File: config.mk
export PLATFORM = asap7
export DESIGN_NAME = mmio_uart_tx
export DESIGN_NICKNAME = d
export VERILOG_FILES = /design/src/rtl/mmio_uart_tx.sv
export SDC_FILE = /design/constraint.sdc
export NUM_CORES = 1
export LEC_CHECK = 0
export ABC_CLOCK_PERIOD_IN_PS = 400
export BUFFER_PORTS_ARGS = -buffer_cell BUFx2_ASAP7_75t_R
export CAP_MARGIN = 25
export CORE_MARGIN = 1
export CORE_UTILIZATION = 51
export CORNER = BC
export CTS_BUF_LIST = BUFx4_ASAP7_75t_R BUFx8_ASAP7_75t_R
export CTS_CLUSTER_DIAMETER = 15
export DETAILED_ROUTE_END_ITERATION = 10
export PLACE_DENSITY = 0.72
export RECOVER_POWER = 25
export SLEW_MARGIN = 30
export SYNTH_ARGS = -nofsm -noshare
export SYNTH_HDL_FRONTEND = slang
export SYNTH_SLANG_ARGS = --single-unit
File: constraint.sdc
# times in ps, capacitances in fF
create_clock -name clk -period 400 [get_ports clk]
set_clock_uncertainty 15 [all_clocks]
set_input_delay 80 -clock clk [delete_from_list [all_inputs] [get_ports clk]]
set_output_delay 80 -clock clk [all_outputs]
set_load 0.5 [all_outputs]
File: src/rtl/mmio_uart_tx.sv
// Memory-mapped 8N1 UART transmitter with a byte FIFO, status register and
// programmable baud divisor; responds to CPU loads/stores qualified by sel.
module mmio_uart_tx #(
  parameter int unsigned FIFO_DEPTH  = 4,
  parameter logic [15:0] DEFAULT_DIV = 16'd10
) (
  input  logic        clk,
  input  logic        reset,
  input  logic        sel,
  input  logic [3:0]  addr,
  input  logic        mem_write,
  input  logic        mem_read,
  input  logic [31:0] wdata,
  output logic [31:0] rdata,
  output logic        tx,
  output logic        irq_empty
);

  localparam int unsigned AW = $clog2(FIFO_DEPTH);
  localparam int unsigned CW = AW + 1;
  localparam logic [CW-1:0] DEPTH_C = CW'(FIFO_DEPTH);

  typedef enum logic [1:0] {StIdle, StStart, StData, StStop} state_e;

  state_e          r_state;
  logic [7:0]      r_fifo [FIFO_DEPTH];
  logic [AW-1:0]   r_wr_ptr;
  logic [AW-1:0]   r_rd_ptr;
  logic [CW-1:0]   r_count;
  logic [15:0]     r_cnt;
  logic [15:0]     r_div_lat;
  logic [2:0]      r_bit_idx;
  logic [7:0]      r_shift;
  logic            r_tx;
  logic [15:0]     r_baud;
  logic            r_ovf;

  state_e          w_state_nxt;
  logic [15:0]     w_cnt_nxt;
  logic [15:0]     w_div_nxt;
  logic [2:0]      w_idx_nxt;
  logic [2:0]      w_idx_inc;
  logic [7:0]      w_shift_nxt;
  logic            w_tx_nxt;
  logic [CW-1:0]   w_count_nxt;
  logic            w_full;
  logic            w_empty;
  logic            w_busy;
  logic            w_bit_end;
  logic [15:0]     w_div_eff;
  logic            w_wr_txdata;
  logic            w_wr_status;
  logic            w_wr_baud;
  logic            w_push;
  logic            w_push_rej;
  logic            w_pop;
  logic            w_unused_ok;

  assign w_full      = (r_count == DEPTH_C);
  assign w_empty     = (r_count == '0);
  assign w_busy      = (r_state != StIdle);
  assign w_div_eff   = (r_baud == 16'd0) ? 16'd1 : r_baud;
  assign w_bit_end   = (r_cnt == r_div_lat - 16'd1);
  assign w_idx_inc   = r_bit_idx + 3'd1;
  assign w_wr_txdata = sel && mem_write && (addr[3:2] == 2'd0);
  assign w_wr_status = sel && mem_write && (addr[3:2] == 2'd1);
  assign w_wr_baud   = sel && mem_write && (addr[3:2] == 2'd2);
  // Full is judged on the registered count, so a same-cycle pop never frees a slot.
  assign w_push      = w_wr_txdata && !w_full;
  assign w_push_rej  = w_wr_txdata && w_full;
  assign w_unused_ok = ^{wdata[31:16], addr[1:0]};

  assign tx        = r_tx;
  assign irq_empty = w_empty && !w_busy;

  always_comb begin
    w_state_nxt = r_state;
    w_cnt_nxt   = r_cnt;
    w_div_nxt   = r_div_lat;
    w_idx_nxt   = r_bit_idx;
    w_shift_nxt = r_shift;
    w_tx_nxt    = r_tx;
    w_pop       = 1'b0;
    unique case (r_state)
      StIdle: begin
        w_tx_nxt = 1'b1;
        w_pop    = !w_empty;
      end
      StStart: begin
        if (w_bit_end) begin
          w_cnt_nxt   = '0;
          w_idx_nxt   = '0;
          w_state_nxt = StData;
          w_tx_nxt    = r_shift[0];
        end else begin
          w_cnt_nxt = r_cnt + 16'd1;
        end
      end
      StData: begin
        if (w_bit_end) begin
          w_cnt_nxt = '0;
          if (r_bit_idx == 3'd7) begin
            w_state_nxt = StStop;
            w_tx_nxt    = 1'b1;
          end else begin
            w_idx_nxt = w_idx_inc;
            w_tx_nxt  = r_shift[w_idx_inc];
          end
        end else begin
          w_cnt_nxt = r_cnt + 16'd1;
        end
      end
      StStop: begin
        if (w_bit_end) begin
          w_cnt_nxt   = '0;
          w_state_nxt = StIdle;
          w_tx_nxt    = 1'b1;
          w_pop       = !w_empty;
        end else begin
          w_cnt_nxt = r_cnt + 16'd1;
        end
      end
      default: w_state_nxt = StIdle;
    endcase
    // Frame start: the divisor is captured here so later BAUDDIV writes wait a frame.
    if (w_pop) begin
      w_shift_nxt = r_fifo[r_rd_ptr];
      w_div_nxt   = w_div_eff;
      w_cnt_nxt   = '0;
      w_state_nxt = StStart;
      w_tx_nxt    = 1'b0;
    end
  end

  always_comb begin
    w_count_nxt = r_count;
    if (w_push && !w_pop) begin
      w_count_nxt = r_count + CW'(1);
    end else if (!w_push && w_pop) begin
      w_count_nxt = r_count - CW'(1);
    end
  end

  always_comb begin
    rdata = 32'h0;
    if (sel && mem_read) begin
      case (addr[3:2])
        2'd1:    rdata = {28'h0, r_ovf, w_busy, w_empty, w_full};
        2'd2:    rdata = {16'h0, r_baud};
        default: rdata = 32'h0;
      endcase
    end
  end

  always_ff @(posedge clk) begin
    if (!reset) begin
      r_state   <= StIdle;
      r_count   <= '0;
      r_wr_ptr  <= '0;
      r_rd_ptr  <= '0;
      r_cnt     <= '0;
      r_div_lat <= 16'd1;
      r_bit_idx <= '0;
      r_shift   <= '0;
      r_tx      <= 1'b1;
      r_baud    <= DEFAULT_DIV;
      r_ovf     <= 1'b0;
    end else begin
      r_state   <= w_state_nxt;
      r_count   <= w_count_nxt;
      r_cnt     <= w_cnt_nxt;
      r_div_lat <= w_div_nxt;
      r_bit_idx <= w_idx_nxt;
      r_shift   <= w_shift_nxt;
      r_tx      <= w_tx_nxt;
      if (w_push) r_wr_ptr <= r_wr_ptr + AW'(1);
      if (w_pop) r_rd_ptr <= r_rd_ptr + AW'(1);
      if (w_wr_baud) r_baud <= wdata[15:0];
      if (w_push_rej) begin
        r_ovf <= 1'b1;
      end else if (w_wr_status && wdata[3]) begin
        r_ovf <= 1'b0;
      end
    end
  end

  always_ff @(posedge clk) begin
    if (w_push) r_fifo[r_wr_ptr] <= wdata[7:0];
  end

endmodule

# [Word level (Yosys, flattened, before mapping)]
# Memories as Yosys holds them, arrays and structs flattened. A register that Yosys moved wholly into a read port is not among the register bits.
# Cells that the tools add are included.
[op_classes] n_addsub=7 mul=0 n_div=0 n_lt_le_gt_ge=1 eq_ne=17 shifts=0 muxes=30 bitwise=1 n_reduce_logical=33
[ops] op="two-way mux 16 bit" n=3
[ops] op="one-hot mux 16 bit (2 select lines)" n=1
[ops] op="adder 16 x 1 -> 16 bit (second input constant)" n=1
[ops] op="equality test 16 bit" n=1
[ops] op="zero test 16 bit" n=1
[ops] op="subtractor 16 x 1 -> 16 bit (second input constant)" n=1
[ops] op="two-way mux 3 bit" n=5
[ops] op="two-way mux 1 bit" n=12
[ops] op="!= test 3 bit (second input constant)" n=4
[ops] op="logical AND 1 bit" n=11
[ops] op="!= test 2 bit (second input constant)" n=5
[ops] op="AND reduction 5 bit" n=2
[ops] op="two-way mux 2 bit" n=4
[ops] op="nonzero test 2 bit" n=4
[ops] op="adder 3 x 1 -> 3 bit (second input constant)" n=2
[ops] op="equality test 2 bit (second input constant)" n=3
[ops] op="equality test 3 bit (second input constant)" n=2
[ops] op="zero test 1 bit" n=6
[ops] op="one-hot mux 2 bit (3 select lines)" n=1
[ops] op="one-hot mux 3 bit (2 select lines)" n=1
[ops] op="adder 2 x 1 -> 2 bit (second input constant)" n=2
[ops] op="equality test 2 x 1 -> 1 bit (second input constant)" n=2
[ops] op="zero test 2 bit" n=2
[ops] op="less-than comparator 3 x 4 -> 1 bit (second input constant)" n=1
[ops] op="other kinds (12)" n=12
[totals] reg_bits=62 latch_bits=0 ramBits=32 romBits=0 in_bits=41 output_inout_bits=34 memories=1
[memory_table] name="r_fifo" words=4 word_bits=8 read_ports=1 rd_clocked_by_memory_dff=1 write_ports=1 line_no="26" rtl="logic [7:0] r_fifo [FIFO_DEPTH];"

# [Longest topological paths before layout]
# Gate-level depths: netlist (run 1).
[logic_depth] word_depth=7 ltp_mapped=12 ltp_nobuf=8

# [Worst setup path before layout (run 1)]
# No wires, ideal clock.
[synth_timing] path_type="flip-flop to flip-flop" start="reg r_div_lat[4]" end="reg r_cnt[11]" setup_time_ps=6.2 arrival_ps=292.9 required_time_ps=378.8 setup_slack_ps=85.9 path_stages_with_launch=12 path_buffers=3 synth_period_minus_slack_ps=314.1 cell_sequence="DFFHQNx1 > AND4x1 > BUFx2 > AND3x1 > XNOR2x2 > AO32x1 > OR5x1 > BUFx6f > AND2x4 > OA21x2 > BUFx6f > AND2x2"
[synth_via] elab_chain_cells=5
[synth_rtl] element="start, declared" line_no="31" rtl="logic [15:0] r_div_lat;"
[synth_rtl] element="start signal, assigned" line_no="172" rtl="r_div_lat <= w_div_nxt;"
[synth_rtl] element="subtractor 16 x 1 -> 16 bit (*)" line_no="63" rtl="assign w_bit_end = (r_cnt == r_div_lat - 16'd1);"
[synth_rtl] element="equality test 16 bit (*)" line_no="63"
[synth_rtl] element="two-way mux 1 bit" line_no="114" rtl="if (w_bit_end) begin"
[synth_rtl] element="one-hot mux 1 bit (2 select lines)" line_no="84" rtl="unique case (r_state)"
[synth_rtl] element="OR reduction 2 bit (no line)"
[synth_rtl] element="end signal, assigned" line_no="171" rtl="r_cnt <= w_cnt_nxt;"
[synth_rtl] element="end, declared" line_no="30" rtl="logic [15:0] r_cnt;"
# Mark *: on every way between the ends. The rest lies on a longest branch, timed or not.
# A chain may end at the register's enable or synchronous reset.

# [Worst setup path in the final report (run 1)]
[layout_timing] start="reg r_div_lat[1]" end="reg r_div_lat[14]"
[layout_via] elab_chain_cells=4
[layout_rtl] element="subtractor 16 x 1 -> 16 bit" line_no="63"
[layout_rtl] element="equality test 16 bit" line_no="63"
[layout_rtl] element="two-way mux 1 bit" line_no="114"
[layout_rtl] element="one-hot mux 1 bit (2 select lines)" line_no="84"
# No other way between the ends.

==> results of run 1 <==
worst register-to-register path, stage by stage, from the launching register on:
cell and delay, ps:
DFFHQNx1 59, AND4x2 51, AND3x1 31, XNOR2x2 23, AO32x1 23, NOR3x1 20
AO21x1 55, BUFx3 39, NAND2x1 10, OA211x2 21
where the power goes:
group / leakage, uW / total (uW) / internal [uW] / switching (uW)
sequential: 0.0156 / 619 / 521 / 98.3
clock: 0.00115 / 208 / 73.6 / 135
combinational: 0.0354 / 708 / 373 / 334
total: 0.0521 / 1530 / 968 / 567
sequential cells by signal, indices dropped and copies added (netlist names):
signal	cells
r_count	3
r_fifo	32
r_wr_ptr	2
r_rd_ptr	2
r_state	2
r_baud	16
r_bit_idx	3
r_cnt	16
r_ovf	1
r_div_lat	16
r_shift	8
tx	1
placed cells by master, fill, tap and decap left out, types with 16 or more instances in the layout:
cell type,Yosys,final
NOR2x1,20,20
AND2x2,18,18
OR3x1,34,34
DFFHQNx1,102,102
INVx1,65,65
XNOR2x2,17,17
AND3x1,29,29
TIELOx1,1,16
BUFx2,51,40
OA211x2,55,55
OA21x2,39,39
NAND2x1,92,92
AO21x1,21,21
logic make-up after synthesis:
family / count (synthesis) / share of synthesized area, %
compound gates: 147 / 20.9
xor+xnor: 28 / 5.66
other cells: 1 / 0.0551
simple gates: 231 / 26.9
buf+inv: 120 / 9.01
flops: 102 / 37.5
metrics by stage:
stage	utilization [%]	hold slack, ps	instances
floorplan	-	28.7	644
global placement	54.0	29.9	722
detailed placement	54.0	29.7	722
CTS	55.0	30.3	738
global route	55.0	27.7	738
finish	55.0	30.7	738
layer usage:
layer,up-vias,track usage [%]
M1,2124,-
M2,2836,19.3
M3,229,14.6
M4,47,2.17
M5,0,2.95
M6,0,0
M7,-,0
worst paths after layout:
path                                  start                         end  slack, ps  cells after the start
hold reg to reg      r_fifo[3][0]$_DFFE_PP_      r_fifo[3][0]$_DFFE_PP_         31                      2
setup / recovery  r_div_lat[1]$_SDFFE_PN0P_  r_div_lat[14]$_SDFFE_PN0P_         46                      9
setup reg to reg  r_div_lat[1]$_SDFFE_PN0P_  r_div_lat[14]$_SDFFE_PN0P_         46                      9
hold / removal       r_fifo[3][0]$_DFFE_PP_      r_fifo[3][0]$_DFFE_PP_         31                      2
cell type report:
class / instances / area [sq um]
flip-flops and latches: 102 / 29.7
clock buffers: 11 / 1.12
multi-input cells: 406 / 42.4
clock inverters: 5 / 0.423
fillers: 792 / 67.9
well taps: 90 / 2.62
repair buffers: 43 / 3.18
tie cells: 16 / 0.700
inverters: 65 / 2.84
==> results.yml, run 1 <==
cts:
  root_buffer: "BUFx4"
  cts_tree: "done"
  hold_buffers: 0
  clk_latency_ps: 52
  post-cts-setup-buffer-count: 0
  clockBufferDepth: 2
  htree_levels: 3
  path_clk_slew_ps: 24
  cts_num_sinks: 102
  numCtsBuffers: 9
  ctsResizeCount: 0
global_routing:
  grt_max_degree: 57
  first_global_vias: 4756
  overflow: 0
  grtUsageTotal_pct: 7.95
  grt_pass1_wl_mm: 2.18
synthesis:
  synth-async-reset-ratio_pct: 0
  ys_top_cells_by_area: "DFFHQNx1 38%, NAND2x1 10%, OA211x2 8.1%"
  synth_cell_types: 34
  synth_area_sq_um: 79.3
  yosysWarnings: 1
  synth_most_common_cell: "DFFHQNx1"
  synth_top_cell_area_share_pct: 37.5
  synth-main-ff-cell: "DFFHQNx1"
  synthTopCellsByCount: "102 x DFFHQNx1, 92 x NAND2x1, 65 x INVx1, 55 x OA211x2, 51 x BUFx2"
  synth_cells: 629
  synth-seq-cells: 102
  synth-seq-area-share_pct: 37.5
  synth_area_leader_cell: "DFFHQNx1"
  avgSynthCellArea_sq_um: 0.126
outcome:
  outcome: "finished, final reports clean"
route:
  dr.max_layer_used: "M5"
  first_iter_violations: 138
  first_pass_iters: 4
  via_per_inst: 7.09
  wirelength_mm: 1.34
  vias: 5236
  drc: 0
  wl_m2_um: 588
  wl_per_cell_um: 1.82
  wl_m4_um: 87
  wl_m3_um: 623
  detail-route-antenna-nets: 0
critical_path:
  crit_path_top_delay_cell: "DFFHQNx1"
  worst_setup_path_end_kind: "flop"
  slowest_delay_ps: 59
  critPathMaxFanout: 20
  critPathTopFamily: "simple AND/OR/NAND/NOR gates"
  arrival_ps: 381
  cp_num_buf_inv: 1
  cp_data_required_time_ps: 427
  crit_chain: "AND4x2 > AND3x1 > XNOR2x2 > AO32x1 > NOR3x1 > AO21x1 > BUFx3 > NAND2x1 > OA211x2"
  worst-setup-path-type: "flop to flop"
  cp-start-kind: "flop"
floorplanning:
  io_pins: 75
  core_area_sq_um: 151
  die_h_um: 14.5
  start_util_pct: 52.6
  die-width_um: 14.5
  rows: 45
  die-area_sq_um: 209
layout:
  syn_to_final_growth_pct: 4.67
  final_cell_area_sq_um: 83.0
  nets: 684
  drive_gt1_share_pct: 32.6
  insertedDiodeCount: 0
timing:
  fmax_mhz: 2830
  max-slew-margin-rel_pct: 40.2
  timing.setup.tns_ps: 0
  grt_setup_unrepaired: "no"
  finalSetupViolations: 0
  slew_violations: 0
  hold_violations: 0
  tightest_slew_ps: 191
  finalCriticalPeriod_ps: 354
  min_period_over_period_pct: 88.4
  postLayoutSetupSlackWorst_ps: 46.3
place:
  routabilityCongestion: 0.521
  dpl.hpwl_um: 970
  place_ws_ps: 48.6
  placement.cell_area_sq_um: 81.5
  io_buffer_count: 40
min_path:
  hp-class: "flop to flop"
power:
  finalPower_uw: 1530
  peakVddDrop_mv: 4.01
  leakage_uw: 0.0521
  p_per_area_nw_per_um2: 18500
flow_run:
  maxCapViolations: 0
Power figures use the tool's default switching activity.
==> run 2, diff against run 1 <==
--- a/config.mk
+++ b/config.mk
@@ -8,13 +8,15 @@
 export ABC_CLOCK_PERIOD_IN_PS = 400
 export BUFFER_PORTS_ARGS = -buffer_cell BUFx2_ASAP7_75t_R
 export CAP_MARGIN = 25
+export CELL_PAD_IN_SITES_DETAIL_PLACEMENT = 1
+export CELL_PAD_IN_SITES_GLOBAL_PLACEMENT = 2
 export CORE_MARGIN = 1
-export CORE_UTILIZATION = 51
+export CORE_UTILIZATION = 39
 export CORNER = BC
 export CTS_BUF_LIST = BUFx4_ASAP7_75t_R BUFx8_ASAP7_75t_R
 export CTS_CLUSTER_DIAMETER = 15
 export DETAILED_ROUTE_END_ITERATION = 10
-export PLACE_DENSITY = 0.72
+export PLACE_DENSITY = 0.82
 export RECOVER_POWER = 25
 export SLEW_MARGIN = 30
 export SYNTH_ARGS = -nofsm -noshare
==> run 2 against run 1 <==
Against the previous run:
- total power grew 1.6%
- wire length grew 13%
- count of clock-buffer cells in the layout shrank 2
- global-route usage shrank 0.93 points
- cell count grew 1.9%
- die area grew 26%
- non-clock buffer count is the same
- clock power grew 9%
- via count grew 0.74%
- largest power group unchanged
==> results.yml, run 2 (same netlist as run 1, synthesis figures left out) <==
floorplanning:
  rows: 52
  die-width_um: 16.3
  io_pins: 75
  start_util_pct: 39.8
  die_h_um: 16.3
  core_area_sq_um: 199
  die-area_sq_um: 264
cts:
  clk_latency_ps: 52
  numCtsBuffers: 9
  hold_buffers: 0
  path_clk_slew_ps: 25
  clockBufferDepth: 2
  ctsResizeCount: 0
  cts_tree: "done"
  post-cts-setup-buffer-count: 0
  root_buffer: "BUFx4"
  cts_num_sinks: 102
  htree_levels: 3
flow_run:
  maxCapViolations: 0
layout:
  layout_common_cells: "102 x DFFHQNx1, 92 x NAND2x1, 65 x INVx1"
  largest_reg_flops: 32
  final_cell_area_sq_um: 84.2
  final_common_cell: "DFFHQNx1"
  top_register: "r_fifo"
  nets: 684
  insertedDiodeCount: 0
  drive_gt1_share_pct: 32.6
  fillers: 1247
  syn_to_final_growth_pct: 6.10
critical_path:
  crit_path_top_delay_cell: "DFFHQNx1"
  cp_data_required_time_ps: 437
  cp-start-kind: "flop"
  worst_setup_path_end_kind: "flop"
  cp_num_buf_inv: 0
  slowest_delay_ps: 60
  critPathMaxFanout: 15
  crit_chain: "AND4x2 > AND3x1 > XNOR2x2 > AO32x1 > OR5x1 > AND2x4 > OA21x2 > AND2x2"
  critPathTopFamily: "simple AND/OR/NAND/NOR gates"
  worst-setup-path-type: "flop to flop"
  arrival_ps: 388
power:
  finalPower_uw: 1560
  p_per_area_nw_per_um2: 18500
  leakage_uw: 0.0523
  peakVddDrop_mv: 4.20
place:
  io_buffer_count: 40
  placement.cell_area_sq_um: 81.9
  dpl.hpwl_mm: 1.11
  routabilityCongestion: 0.532
timing:
  hold_violations: 0
  max-slew-margin-rel_pct: 38.5
  finalSetupViolations: 0
  timing.setup.tns_ps: 0
  grt_setup_unrepaired: "no"
  fmax_mhz: 2850
  slew_violations: 0
  tightest_slew_ps: 197
  min_period_over_period_pct: 87.8
  finalCriticalPeriod_ps: 351
global_routing:
  grtUsageTotal_pct: 7.02
  first_global_vias: 5044
  overflow: 0
  grt_max_degree: 57
  grt_pass1_wl_mm: 2.40
route:
  first_iter_violations: 151
  first_pass_iters: 4
  drc: 0
  wirelength_mm: 1.51
  via_per_inst: 7.01
  wl_per_cell_um: 2.01
  vias: 5275
  detail-route-antenna-nets: 0
outcome:
  outcome: "finished, final reports clean"
min_path:
  hp-class: "input port to flop"
-- run 2: worst register-to-register path, stage by stage (launching register included) --
cell and delay [ps]:
DFFHQNx1 60, AND4x2 53, AND3x1 30, XNOR2x2 26, AO32x1 26, OR5x1 56
AND2x4 26, OA21x2 32, AND2x2 29
-- run 2: cell type report --
| cell class | count | area (sq um) | area share (%) |
|---|---|---|---|
| clock inverters | 7 | 1.36 | 1.61 |
| tie cells | 16 | 0.700 | 0.832 |
| flip-flops and latches | 102 | 29.7 | 35.3 |
| multi-input cells | 406 | 42.4 | 50.4 |
| well taps | 104 | 3.03 | 3.60 |
| repair buffers | 43 | 3.18 | 3.78 |
| clock buffers | 9 | 0.919 | 1.09 |
| inverters | 65 | 2.84 | 3.38 |
-- run 2: metrics by stage --
stage	setup slack [ps]	std cells	utilization (%)	hold slack (ps)
floorplan	85.9	644	-	28.7
global placement	51.8	736	41.1	29.9
detailed placement	49.4	736	41.1	29.9
CTS	52.9	752	42.2	29.5
global route	42.0	752	42.2	27.6
finish	48.8	752	42.2	30.4
-- run 2: power by group --
group / leakage (uW) / switching (uW) / internal (uW)
Sequential: 0.0156 / 99.1 / 521
Clock: 0.00132 / 155 / 71.1
Combinational: 0.0354 / 341 / 372
Total: 0.0523 / 596 / 964
-- run 2: routing by layer --
metal | vias to the layer above | global-route usage [%] | wire [um]
M2 | 2936 | 16.8 | 669
M4 | 48 | 1.65 | 75
M7 | - | 0 | 0
M6 | 0 | 0 | 0
M5 | 0 | 2.21 | 43
M1 | 2124 | - | -
M3 | 167 | 13.6 | 725
-- run 2: worst paths after layout --
path	start	to	slack [ps]	cells after the start
max	r_div_lat[1]$_SDFFE_PN0P_	r_cnt[11]$_SDFFE_PP0P_	49	8
min	wdata[15]	r_baud[15]$_SDFFE_PN0P_	30	2
max reg2reg	r_div_lat[1]$_SDFFE_PN0P_	r_cnt[11]$_SDFFE_PP0P_	49	8
min reg2reg	r_fifo[2][0]$_DFFE_PP_	r_fifo[2][0]$_DFFE_PP_	31	2
